[src/rtl/uart_parity_pkg.sv]
// rtl/uart_parity_pkg.sv - parity type encodings, RX states and helper functions
package uart_parity_pkg;

    localparam logic [1:0] PAR_EVEN  = 2'b00;
    localparam logic [1:0] PAR_ODD   = 2'b01;
    localparam logic [1:0] PAR_MARK  = 2'b10;
    localparam logic [1:0] PAR_SPACE = 2'b11;

    localparam int MIN_DATA_LEN = 5;

    typedef enum logic [1:0] {
        RX_IDLE   = 2'd0,
        RX_DATA   = 2'd1,
        RX_PARITY = 2'd2
    } rx_state_t;

    // xor_all is the XOR of the data bits already restricted to the frame length.
    function automatic logic parity_of(input logic xor_all, input logic [1:0] typ);
        case (typ)
            PAR_EVEN: parity_of = xor_all;
            PAR_ODD:  parity_of = ~xor_all;
            PAR_MARK: parity_of = 1'b1;
            default:  parity_of = 1'b0;
        endcase
    endfunction

    function automatic int clamp_len(input int len, input int max_len);
        if (len < MIN_DATA_LEN) begin
            clamp_len = MIN_DATA_LEN;
        end else if (len > max_len) begin
            clamp_len = max_len;
        end else begin
            clamp_len = len;
        end
    endfunction

endpackage

[src/rtl/uart_parity_rx_check.sv]
// rtl/uart_parity_rx_check.sv - serial RX parity accumulator, checker FSM and error counter
module uart_parity_rx_check
    import uart_parity_pkg::*;
#(
    parameter int LEN_W         = 4,
    parameter int ERR_CNT_WIDTH = 8
) (
    input  logic                     CLK,
    input  logic                     RST,
    input  logic                     par_en,
    input  logic [1:0]               par_typ,
    input  logic [LEN_W-1:0]         data_len,
    input  logic                     rx_start,
    input  logic                     rx_bit,
    input  logic                     rx_bit_valid,
    input  logic                     err_cnt_clr,
    output logic                     par_done,
    output logic                     par_err,
    output logic [ERR_CNT_WIDTH-1:0] err_cnt
);

    rx_state_t        state;
    logic             acc;
    logic [LEN_W-1:0] bit_cnt;
    logic [LEN_W-1:0] frame_len;
    logic [1:0]       frame_typ;
    logic             frame_en;

    logic [LEN_W-1:0] bit_cnt_nxt;
    logic             last_data;
    logic             mismatch;

    assign bit_cnt_nxt = bit_cnt + LEN_W'(1);
    assign last_data   = (bit_cnt_nxt == frame_len);

    // Start has priority, so a parity bit arriving with Rx_Start is never checked.
    assign mismatch = !rx_start && rx_bit_valid && (state == RX_PARITY) &&
                      (rx_bit != parity_of(acc, frame_typ));

    always_ff @(posedge CLK or negedge RST) begin
        if (!RST) begin
            state     <= RX_IDLE;
            acc       <= 1'b0;
            bit_cnt   <= '0;
            frame_len <= '0;
            frame_typ <= PAR_EVEN;
            frame_en  <= 1'b0;
            par_done  <= 1'b0;
            par_err   <= 1'b0;
        end else begin
            par_done <= 1'b0;
            par_err  <= 1'b0;
            if (rx_start) begin
                state     <= RX_DATA;
                acc       <= 1'b0;
                bit_cnt   <= '0;
                frame_len <= data_len;
                frame_typ <= par_typ;
                frame_en  <= par_en;
            end else begin
                case (state)
                    RX_DATA: begin
                        if (rx_bit_valid) begin
                            acc     <= acc ^ rx_bit;
                            bit_cnt <= bit_cnt_nxt;
                            if (last_data) begin
                                if (frame_en) begin
                                    state <= RX_PARITY;
                                end else begin
                                    state    <= RX_IDLE;
                                    par_done <= 1'b1;
                                end
                            end
                        end
                    end
                    RX_PARITY: begin
                        if (rx_bit_valid) begin
                            state    <= RX_IDLE;
                            par_done <= 1'b1;
                            par_err  <= mismatch;
                        end
                    end
                    RX_IDLE: begin
                        state <= RX_IDLE;
                    end
                    default: begin
                        state <= RX_IDLE;
                    end
                endcase
            end
        end
    end

    // Counts on the same edge that raises Par_Err, so both become visible together.
    always_ff @(posedge CLK or negedge RST) begin
        if (!RST) begin
            err_cnt <= '0;
        end else if (err_cnt_clr) begin
            err_cnt <= '0;
        end else if (mismatch && (err_cnt != '1)) begin
            err_cnt <= err_cnt + ERR_CNT_WIDTH'(1);
        end
    end

endmodule

[src/rtl/uart_parity_engine.sv]
// rtl/uart_parity_engine.sv - UART TX parity generator and RX parity checker
module uart_parity_engine
    import uart_parity_pkg::*;
#(
    parameter int MAX_DATA_WIDTH = 9,
    parameter int LEN_W          = $clog2(MAX_DATA_WIDTH + 1),
    parameter int ERR_CNT_WIDTH  = 8
) (
    input  logic                      CLK,
    input  logic                      RST,
    input  logic                      PAR_EN,
    input  logic [1:0]                PAR_TYP,
    input  logic [LEN_W-1:0]          DATA_LEN,
    input  logic [MAX_DATA_WIDTH-1:0] P_DATA,
    input  logic                      Data_Valid,
    input  logic                      BUSY,
    output logic                      Par_Bit,
    output logic                      Par_Rdy,
    input  logic                      Rx_Start,
    input  logic                      Rx_Bit,
    input  logic                      Rx_Bit_Valid,
    output logic                      Par_Done,
    output logic                      Par_Err,
    output logic [ERR_CNT_WIDTH-1:0]  Err_Cnt,
    input  logic                      Err_Cnt_Clr
);

    logic [MAX_DATA_WIDTH-1:0] tx_data;
    logic                      load_pending;
    logic                      tx_load;
    logic                      tx_xor;
    logic [LEN_W-1:0]          len_clamped;

    assign tx_load     = Data_Valid && !BUSY;
    assign len_clamped = LEN_W'(clamp_len(int'(DATA_LEN), MAX_DATA_WIDTH));

    always_comb begin
        tx_xor = 1'b0;
        for (int i = 0; i < MAX_DATA_WIDTH; i++) begin
            if (i < int'(len_clamped)) begin
                tx_xor = tx_xor ^ tx_data[i];
            end
        end
    end

    // Par_Bit tracks live config every enabled edge; Par_Rdy flags the first
    // edge at which it is computed from freshly loaded data.
    always_ff @(posedge CLK or negedge RST) begin
        if (!RST) begin
            tx_data      <= '0;
            load_pending <= 1'b0;
            Par_Bit      <= 1'b0;
            Par_Rdy      <= 1'b0;
        end else begin
            if (tx_load) begin
                tx_data <= P_DATA;
            end
            load_pending <= tx_load;
            Par_Rdy      <= load_pending && PAR_EN;
            if (PAR_EN) begin
                Par_Bit <= parity_of(tx_xor, PAR_TYP);
            end
        end
    end

    uart_parity_rx_check #(
        .LEN_W         (LEN_W),
        .ERR_CNT_WIDTH (ERR_CNT_WIDTH)
    ) u_rx_check (
        .CLK          (CLK),
        .RST          (RST),
        .par_en       (PAR_EN),
        .par_typ      (PAR_TYP),
        .data_len     (len_clamped),
        .rx_start     (Rx_Start),
        .rx_bit       (Rx_Bit),
        .rx_bit_valid (Rx_Bit_Valid),
        .err_cnt_clr  (Err_Cnt_Clr),
        .par_done     (Par_Done),
        .par_err      (Par_Err),
        .err_cnt      (Err_Cnt)
    );

endmodule

[config.mk]
export PLATFORM = asap7
export DESIGN_NAME = uart_parity_engine
export DESIGN_NICKNAME = d
export VERILOG_FILES = /design/src/rtl/uart_parity_pkg.sv /design/src/rtl/uart_parity_rx_check.sv /design/src/rtl/uart_parity_engine.sv
export SDC_FILE = /design/constraint.sdc
export NUM_CORES = 1
export LEC_CHECK = 0
export BUFFER_PORTS_ARGS = -buffer_cell BUFx2_ASAP7_75t_R
export CAP_MARGIN = 30
export CORE_ASPECT_RATIO = 1.75
export CORE_MARGIN = 2.5
export CORE_UTILIZATION = 55
export CORNER = TC
export DETAILED_ROUTE_END_ITERATION = 12
export MAX_ROUTING_LAYER = M5
export PLACE_DENSITY = 0.86
export SYNTH_ARGS = -nofsm -noshare
export SYNTH_HDL_FRONTEND = slang
export SYNTH_SLANG_ARGS = --single-unit
[constraint.sdc]
# times in ps, capacitances in fF
create_clock -name CLK -period 500 [get_ports CLK]
set_input_delay 25 -clock CLK [delete_from_list [all_inputs] [get_ports CLK]]
set_output_delay 25 -clock CLK [all_outputs]
set_load 2 [all_outputs]
==> summary.md, run 1 <==
| Metric | Value |
|---|---|
| Status | `finished, final reports clean` |
| Worst skew pair latency | `52 ps` |
| WL final | `526 µm` |
| Final Core Density | `approximately three quarters` |
| Adder-Cell Fraction of Synth Area | `0%` |
| Dpl hpwl | `427.5 µm` |
| Routed vias | `2,005` |
| Worst-Margin Slew | `157.2 ps` |
| First-pass GRT wire length | `889 µm` |
| Commonest non-fill, non-tap cell in the layout | `BUFx2` |
| Warnings from Yosys | `1` |
| Grt total ovfl | `0` |
| Clock-pin slew on the worst setup and hold paths | `31 ps` |
| Post-layout min period | `about 320 ps` |
| Core area | `50.07 µm²` |
| Syn Area/Cell | `0.1463 µm²` |
| VDD IR max | `0.002392 V` |
| HP Class | `input pin to flip-flop` |
| Maximum clock rate | `roughly 3100 MHz` |
| Post-layout nets | `313` |
| Drt first pass iters | `4` |
| Fillers | `252` |
| Place WS | `181.5 ps` |
| Max-cap violations | `0` |
| Initial Util | `58.15%` |
| M4 Routed Length | `67 µm` |
| GRT Total Usage | `5.666%` |
| WL/cell | `1.473 µm` |
| Pin count of the biggest net entering global routing | `37` |
| Worst setup path class | `flip-flop to flip-flop` |
| Starting DRC count in detailed routing | `63` |
| DRC Markers | `0` |
| Ant diodes | `0` |
| Largest family of logic cells by synthesized area | `simple AND/OR/NAND/NOR gates` |
| Area growth, synth to finish | `26.54%` |
| CP max FO | `5` |
| Maximum root-to-sink buffer count | `2` |
| Sink Count | `36` |
| WP data required | `533 ps` |
| Die W | `10.50 µm` |
| Vias per inst | `5.616` |
| Clk_skew | `around 5.2 ps` |
| Register area share after synthesis | `46.87%` |
| Worst Setup SP | `u_rx_check.state[0]` |
| I/O pin count | `36` |
| H-tree levels | `2` |
| CP Capture Type | `flip-flop` |
| Setup Buffers After CTS | `0` |
| Post-synthesis xor/xnor area fraction | `8.363%` |
| CTS tree | `built` |
| CTS Buf Count | `5` |
| Slew margin rel. | `50.86%` |
| Synthesized cell area | `29.12 µm²` |
| Synth Register Bits | `36` |
| Setup ws final | `175.1 ps` |
| Pwr Density | `4771 mW/mm²` |
| PostCTS Resize Cnt | `0` |
| Die height | `14.63 µm` |
| Critical R2R Launch | `u_rx_check.state[0]` |
| Area share of and/or/nand/nor cells after synthesis | `27.39%` |
| Netlist cell types | `32` |
| Hold_sp | `DATA_LEN[3]` |
| Fraction of layout cells with a size suffix above 1 | `between 30% and 40%` |
| Crit start category | `flip-flop` |
| Routed wl M3 | `268 µm` |
| CP arrival | `around 360 ps` |
| Final Max Slew Viols | `0` |
| Final setup violation count | `0` |
| DIE AREA | `153.6 µm²` |
| Most frequent cells in the layout | `BUFx2, DFFASRHQNx1, TIEHIx1, INVx1, NOR2x1` |
| CTS Hold Bufs | `15` |
| Unrepaired setup endpoints after global routing | `false` |
| Pleak | `24.02 nW` |
| Port Buffers | `35` |
| Clk Tree Root Cell | `BUFx2` |
| Final hold vios | `0` |
| # rows | `34` |
| Fin crit share | `approximately two thirds` |
| Setup_tns | `0 ps` |
| Routability cong. | `0.5249` |
| Vias in the first global route | `1,938` |
| Final antenna-violating net count | `0` |
| Compound-gate portion of the synthesized area | `12.32%` |
| Routed M2 length | `169 µm` |
| Post-Synthesis Cells | `199` |
per-stage QoR:
stage	total power [mW]	cells	hold WS [ps]	cell area (µm²)
5_1_grt	0.1822	357	1.044	36.84
4_1_cts	0.1763	357	1.894	36.84
3_5_place_dp	0.1261	335	43.84	35.04
3_3_place_gp	0.1251	335	43.37	35.04
2_1_floorplan	0.1156	234	3.837	30.65
6_report	0.1758	357	4.096	36.84
layer usage:
metal,share of wire (%),vias up,global-route usage [%]
M2,32,1101,7.497
M1,-,800,-
M7,0,-,-
M6,0,0,-
M5,3.8,0,1.750
M4,13,15,3.044
M3,51,89,8.992
Yosys cell counts, drive strengths merged:
master | count | area share (%)
DFFASRHQN | 36 | 47
INV | 29 | 4.4
NOR2 | 19 | 5.7
AO21 | 15 | 4.5
AND2 | 11 | 3.5
NAND2 | 11 | 3.3
AND3 | 10 | 3.1
XNOR2 | 10 | 5.6
OR3 | 9 | 2.7
OA21 | 8 | 2.8
OR4 | 8 | 2.9
AND4 | 6 | 2.1
XOR2 | 5 | 2.8
OR2 | 4 | 1.2
AOI21 | 3 | 1.2
OAI21 | 3 | 1.2
BUF | 2 | 0.50
NOR3 | 2 | 1.6
OR5 | 2 | 0.85
AO211 | 1 | 0.80
AO32 | 1 | 0.40
AOI211 | 1 | 0.60
NAND3 | 1 | 0.55
OA221 | 1 | 0.80
TIEHI | 1 | 0.15
final timing paths:
check / to / slack, ps / cells past startpoint
setup / recovery: u_rx_check.err_cnt[6] / 175 / 6
hold / removal: u_rx_check.frame_len[3] / 4 / 3
setup reg to reg: u_rx_check.err_cnt[6] / 175 / 6
hold reg to reg: u_rx_check.frame_len[3] / 58 / 1
max in group asynchronous: u_rx_check.frame_len[3] / 453 / 2
min in group asynchronous: Par_Bit / 11 / 2
sequential cells by signal, summed over array words and instances (netlist names):
| register | count |
|---|---|
| Par_Bit | 1 |
| Par_Rdy | 1 |
| load_pending | 1 |
| tx_data | 9 |
| u_rx_check.acc | 1 |
| u_rx_check.bit_cnt | 4 |
| u_rx_check.err_cnt | 8 |
| u_rx_check.frame_en | 1 |
| u_rx_check.frame_len | 4 |
| u_rx_check.frame_typ | 2 |
| u_rx_check.par_done | 1 |
| u_rx_check.par_err | 1 |
| u_rx_check.state | 2 |
critical path, cell delays in order, from the launching register on:
cell	delay [ps]
DFFASRHQNx1	73
INVx1	17
OR4x1	49
OR5x2	66
OR4x2	55
OA21x2	32
NOR3x2	13
power breakdown:
part           internal (mW)  total [mW]  switching, mW
clock network         0.0235      0.0496         0.0261
registers             0.0666      0.0724        0.00588
logic                 0.0280      0.0537         0.0256
total                  0.118       0.176         0.0576
cells by family after synthesis:
| kind of cell | Yosys count |
|---|---|
| and+or+nand+nor | 83 |
| DFF | 36 |
| xor gates and xnor gates | 15 |
| AOI/OAI and AO/OA | 33 |
| other | 1 |
| buffers and inverters | 31 |
layout make-up:
type | instances | area, µm² | share of cell area [%]
sequential | 36 | 13.65 | 37.04
multi-input combinational | 131 | 14.00 | 37.99
clock buffer | 7 | 0.7144 | 1.939
inverter | 29 | 1.283 | 3.482
timing repair buffer | 50 | 3.645 | 9.893
tie | 36 | 1.575 | 4.274
tap | 68 | 1.983 | 5.382
No activity file was read; power rests on OpenSTA's default activity.
==> inputs of run 2 (changes only) <==
--- a/config.mk
+++ b/config.mk
@@ -9,11 +9,11 @@
 export CAP_MARGIN = 30
 export CORE_ASPECT_RATIO = 1.75
 export CORE_MARGIN = 2.5
-export CORE_UTILIZATION = 55
+export CORE_UTILIZATION = 51
 export CORNER = TC
 export DETAILED_ROUTE_END_ITERATION = 12
 export MAX_ROUTING_LAYER = M5
-export PLACE_DENSITY = 0.86
+export PLACE_DENSITY = 0.84
 export SYNTH_ARGS = -nofsm -noshare
 export SYNTH_HDL_FRONTEND = slang
 export SYNTH_SLANG_ARGS = --single-unit
==> constraint.sdc (replaced) <==
# times in ps, capacitances in fF
create_clock -name CLK -period 293 [get_ports CLK]
set_input_delay 14.65 -clock CLK [delete_from_list [all_inputs] [get_ports CLK]]
set_output_delay 14.65 -clock CLK [all_outputs]
set_load 2 [all_outputs]
==> run 2 against run 1 <==
Cell count is 11% higher. Worst hold slack worse by 1.8 ps. Core utilization is 1.5 points lower. Wire length increased by 12%. Critical path depth stayed put. Largest power group unchanged. Combinational power is 90% higher. Critical path type unchanged. Highest routed layer unchanged. Sequential power grew 70%. Non-clock buffer count rose by 34.
==> summary.md, run 2 (synthesized netlist as in run 1, its figures left out) <==
| Metric | Value |
|---|---|
| Fraction of layout cells with a size suffix above 1 | `between 40% and 50%` |
| DIE AREA | `160.6 µm²` |
| Worst-Margin Slew | `158.6 ps` |
| HP Class | `input pin to asynchronous set/reset pin` |
| CTS tree | `built` |
| Die W | `approximately 11 µm` |
| Routed wl M3 | `330 µm` |
| Final hold vios | `0` |
| Grt total ovfl | `0` |
| Ant diodes | `0` |
| Die height | `~15 µm` |
| Top Registers | `tx_data (9), u_rx_check.err_cnt (8)` |
| GRT Max-Usage Layer | `M3` |
| Area growth, synth to finish | `36.46%` |
| Family with the most delay on the worst path | `simple AND/OR/NAND/NOR gates` |
| Unrepaired setup endpoints after global routing | `true` |
| H-tree levels | `2` |
| Clk_skew | `4.159 ps` |
| Worst setup path class | `flip-flop to flip-flop` |
| Vias in the first global route | `about 2,200` |
| Final setup violation count | `0` |
| Dpl cells | `353` |
| Clock-pin slew on the worst setup and hold paths | `between 30 and 40 ps` |
| Starting DRC count in detailed routing | `11` |
| Pin count of the biggest net entering global routing | `37` |
| WL/cell | `1.490 µm` |
| M3 GRT Util | `10.51%` |
| Crit start category | `flip-flop` |
| CP arrival | `330 ps` |
| Commonest non-fill, non-tap cell in the layout | `BUFx2` |
| Critical path's slowest cell | `DFFASRHQNx1` |
| CTS Buf Count | `5` |
| Vias per inst | `5.316` |
| Dpl hpwl | `444.2 µm` |
| Crit-path max cell delay | `69 ps` |
| DRC Markers | `0` |
| Slew margin rel. | `50.44%` |
| Routed vias | `~2,100` |
| CP max FO | `3` |
| WL final | `590 µm` |
| First-pass GRT wire length | `972 µm` |
| Worst skew pair latency | `51 ps` |
| Status | `finished, final reports clean` |
| M2 Track Usage GR | `7.812%` |
| Max FFs per register | `9` |
| VDD IR max | `0.003987 V` |
| Fillers | `between 200 and 300` |
| Final hold slack | `2.343 ps` |
| Post-layout min period | `~290 ps` |
| Maximum clock rate | `3435 MHz` |
| Port Buffers | `35` |
| Routed M2 length | `around 190 µm` |
| M4 Routed Length | `55 µm` |
| Maximum root-to-sink buffer count | `2` |
| Max-cap violations | `0` |
| Initial Util | `52.83%` |
| Drt first pass iters | `4` |
| Final antenna-violating net count | `0` |
| # rows | `36` |
| Worst path bufs/invs | `0` |
| Core area | `55.11 µm²` |
| Fin crit share | `between 90% and 100%` |
| Pwr Density | `7721 mW/mm²` |
| Global Route M4 Usage | `2.598%` |
| CP Capture Type | `flip-flop` |
| Clk Tree Root Cell | `BUFx2` |
| Pleak | `28.45 nW` |
| Most frequent cells in the layout | `BUFx2, DFFASRHQNx1, TIEHIx1, INVx1, NOR2x1` |
| Routability cong. | `0.5269` |
| Sink Count | `36` |
| Final Non-Filler Cells | `between 300 and 400` |
| Biggest register | `tx_data` |
| GRT Total Usage | `6.031%` |
| Final Max Slew Viols | `0` |
| Post-layout nets | `347` |
| I/O pin count | `36` |
| WP data required | `332 ps` |
| Crit path cell chain | `XOR2x2 -> XNOR2x1 -> OR5x2 -> OR4x2 -> OA21x2 -> NOR3x2` |
## run 2: cell count changes in the layout (fill, tap and decap cells not counted)
| cell | delta |
|---|---|
| BUFx3 | +17 |
| BUFx8 | -1 |
| BUFx2 | +18 |
| BUFx6f | +1 |
## run 2: cell type report
cell class | count | area, µm² | area share [%]
clock buffer | 8 | 0.6853 | 1.725
inverter | 29 | 1.283 | 3.229
multi-input combinational | 131 | 14.00 | 35.23
sequential | 36 | 13.65 | 34.35
tap | 72 | 2.100 | 5.284
tie | 36 | 1.575 | 3.963
timing repair buffer | 84 | 6.444 | 16.22
## run 2: routing by layer
layer / up-vias / part of all wire (%)
M1: 867 / -
M2: 1142 / 32
M3: 79 / 56
M4: 17 / 9.3
M5: 0 / 2.9
M6: 0 / 0
M7: - / 0
## run 2: where the power goes
group / internal [mW] / switching [mW] / leakage [nW]
Combinational: 0.0543 / 0.0476 / 21.9
Sequential: 0.114 / 0.00937 / 5.80
Clock: 0.0354 / 0.0465 / 0.716
## run 2: through the flow
| stage | power [mW] | worst slack (ps) | setup TNS, ps | utilization (%) | cell area, µm² |
|---|---|---|---|---|---|
| final | 0.3068 | 1.848 | 0 | 72.09 | 39.73 |
| after global routing | 0.3163 | -3.219 | -5.299 | 72.09 | 39.73 |
| after CTS | 0.3054 | 0.3529 | 0 | 71.11 | 39.19 |
| after detailed placement | 0.2189 | 0.5659 | 0 | 66.01 | 36.38 |
| after global placement | 0.2172 | 4.249 | 0 | 66.01 | 36.38 |
| after floorplan | 0.1972 | -11.66 | -13.45 | - | 30.65 |
## run 2: timing repair
item / CTS / global route
endpoints found under the setup margin: 2 / 2
hold buffers: 28 / 3
hold endpoints to repair: 55 / 3
gates resized for setup: 0 / 1
setup buffers: 1 / 3
pin swaps: 0 / 8
## run 2: worst paths after layout
path | startpoint | to | slack (ps) | cells after the start
setup / recovery | u_rx_check.frame_typ[0] | u_rx_check.err_cnt[6] | 2 | 6
max in group asynchronous | RST | u_rx_check.bit_cnt[2] | 256 | 2
hold reg to reg | load_pending | Par_Rdy | 58 | 2
setup reg to reg | u_rx_check.frame_typ[0] | u_rx_check.err_cnt[6] | 2 | 6
hold / removal | RST | u_rx_check.err_cnt[1] | 2 | 2
min in group CLK | PAR_TYP[1] | u_rx_check.frame_typ[1] | 3 | 3
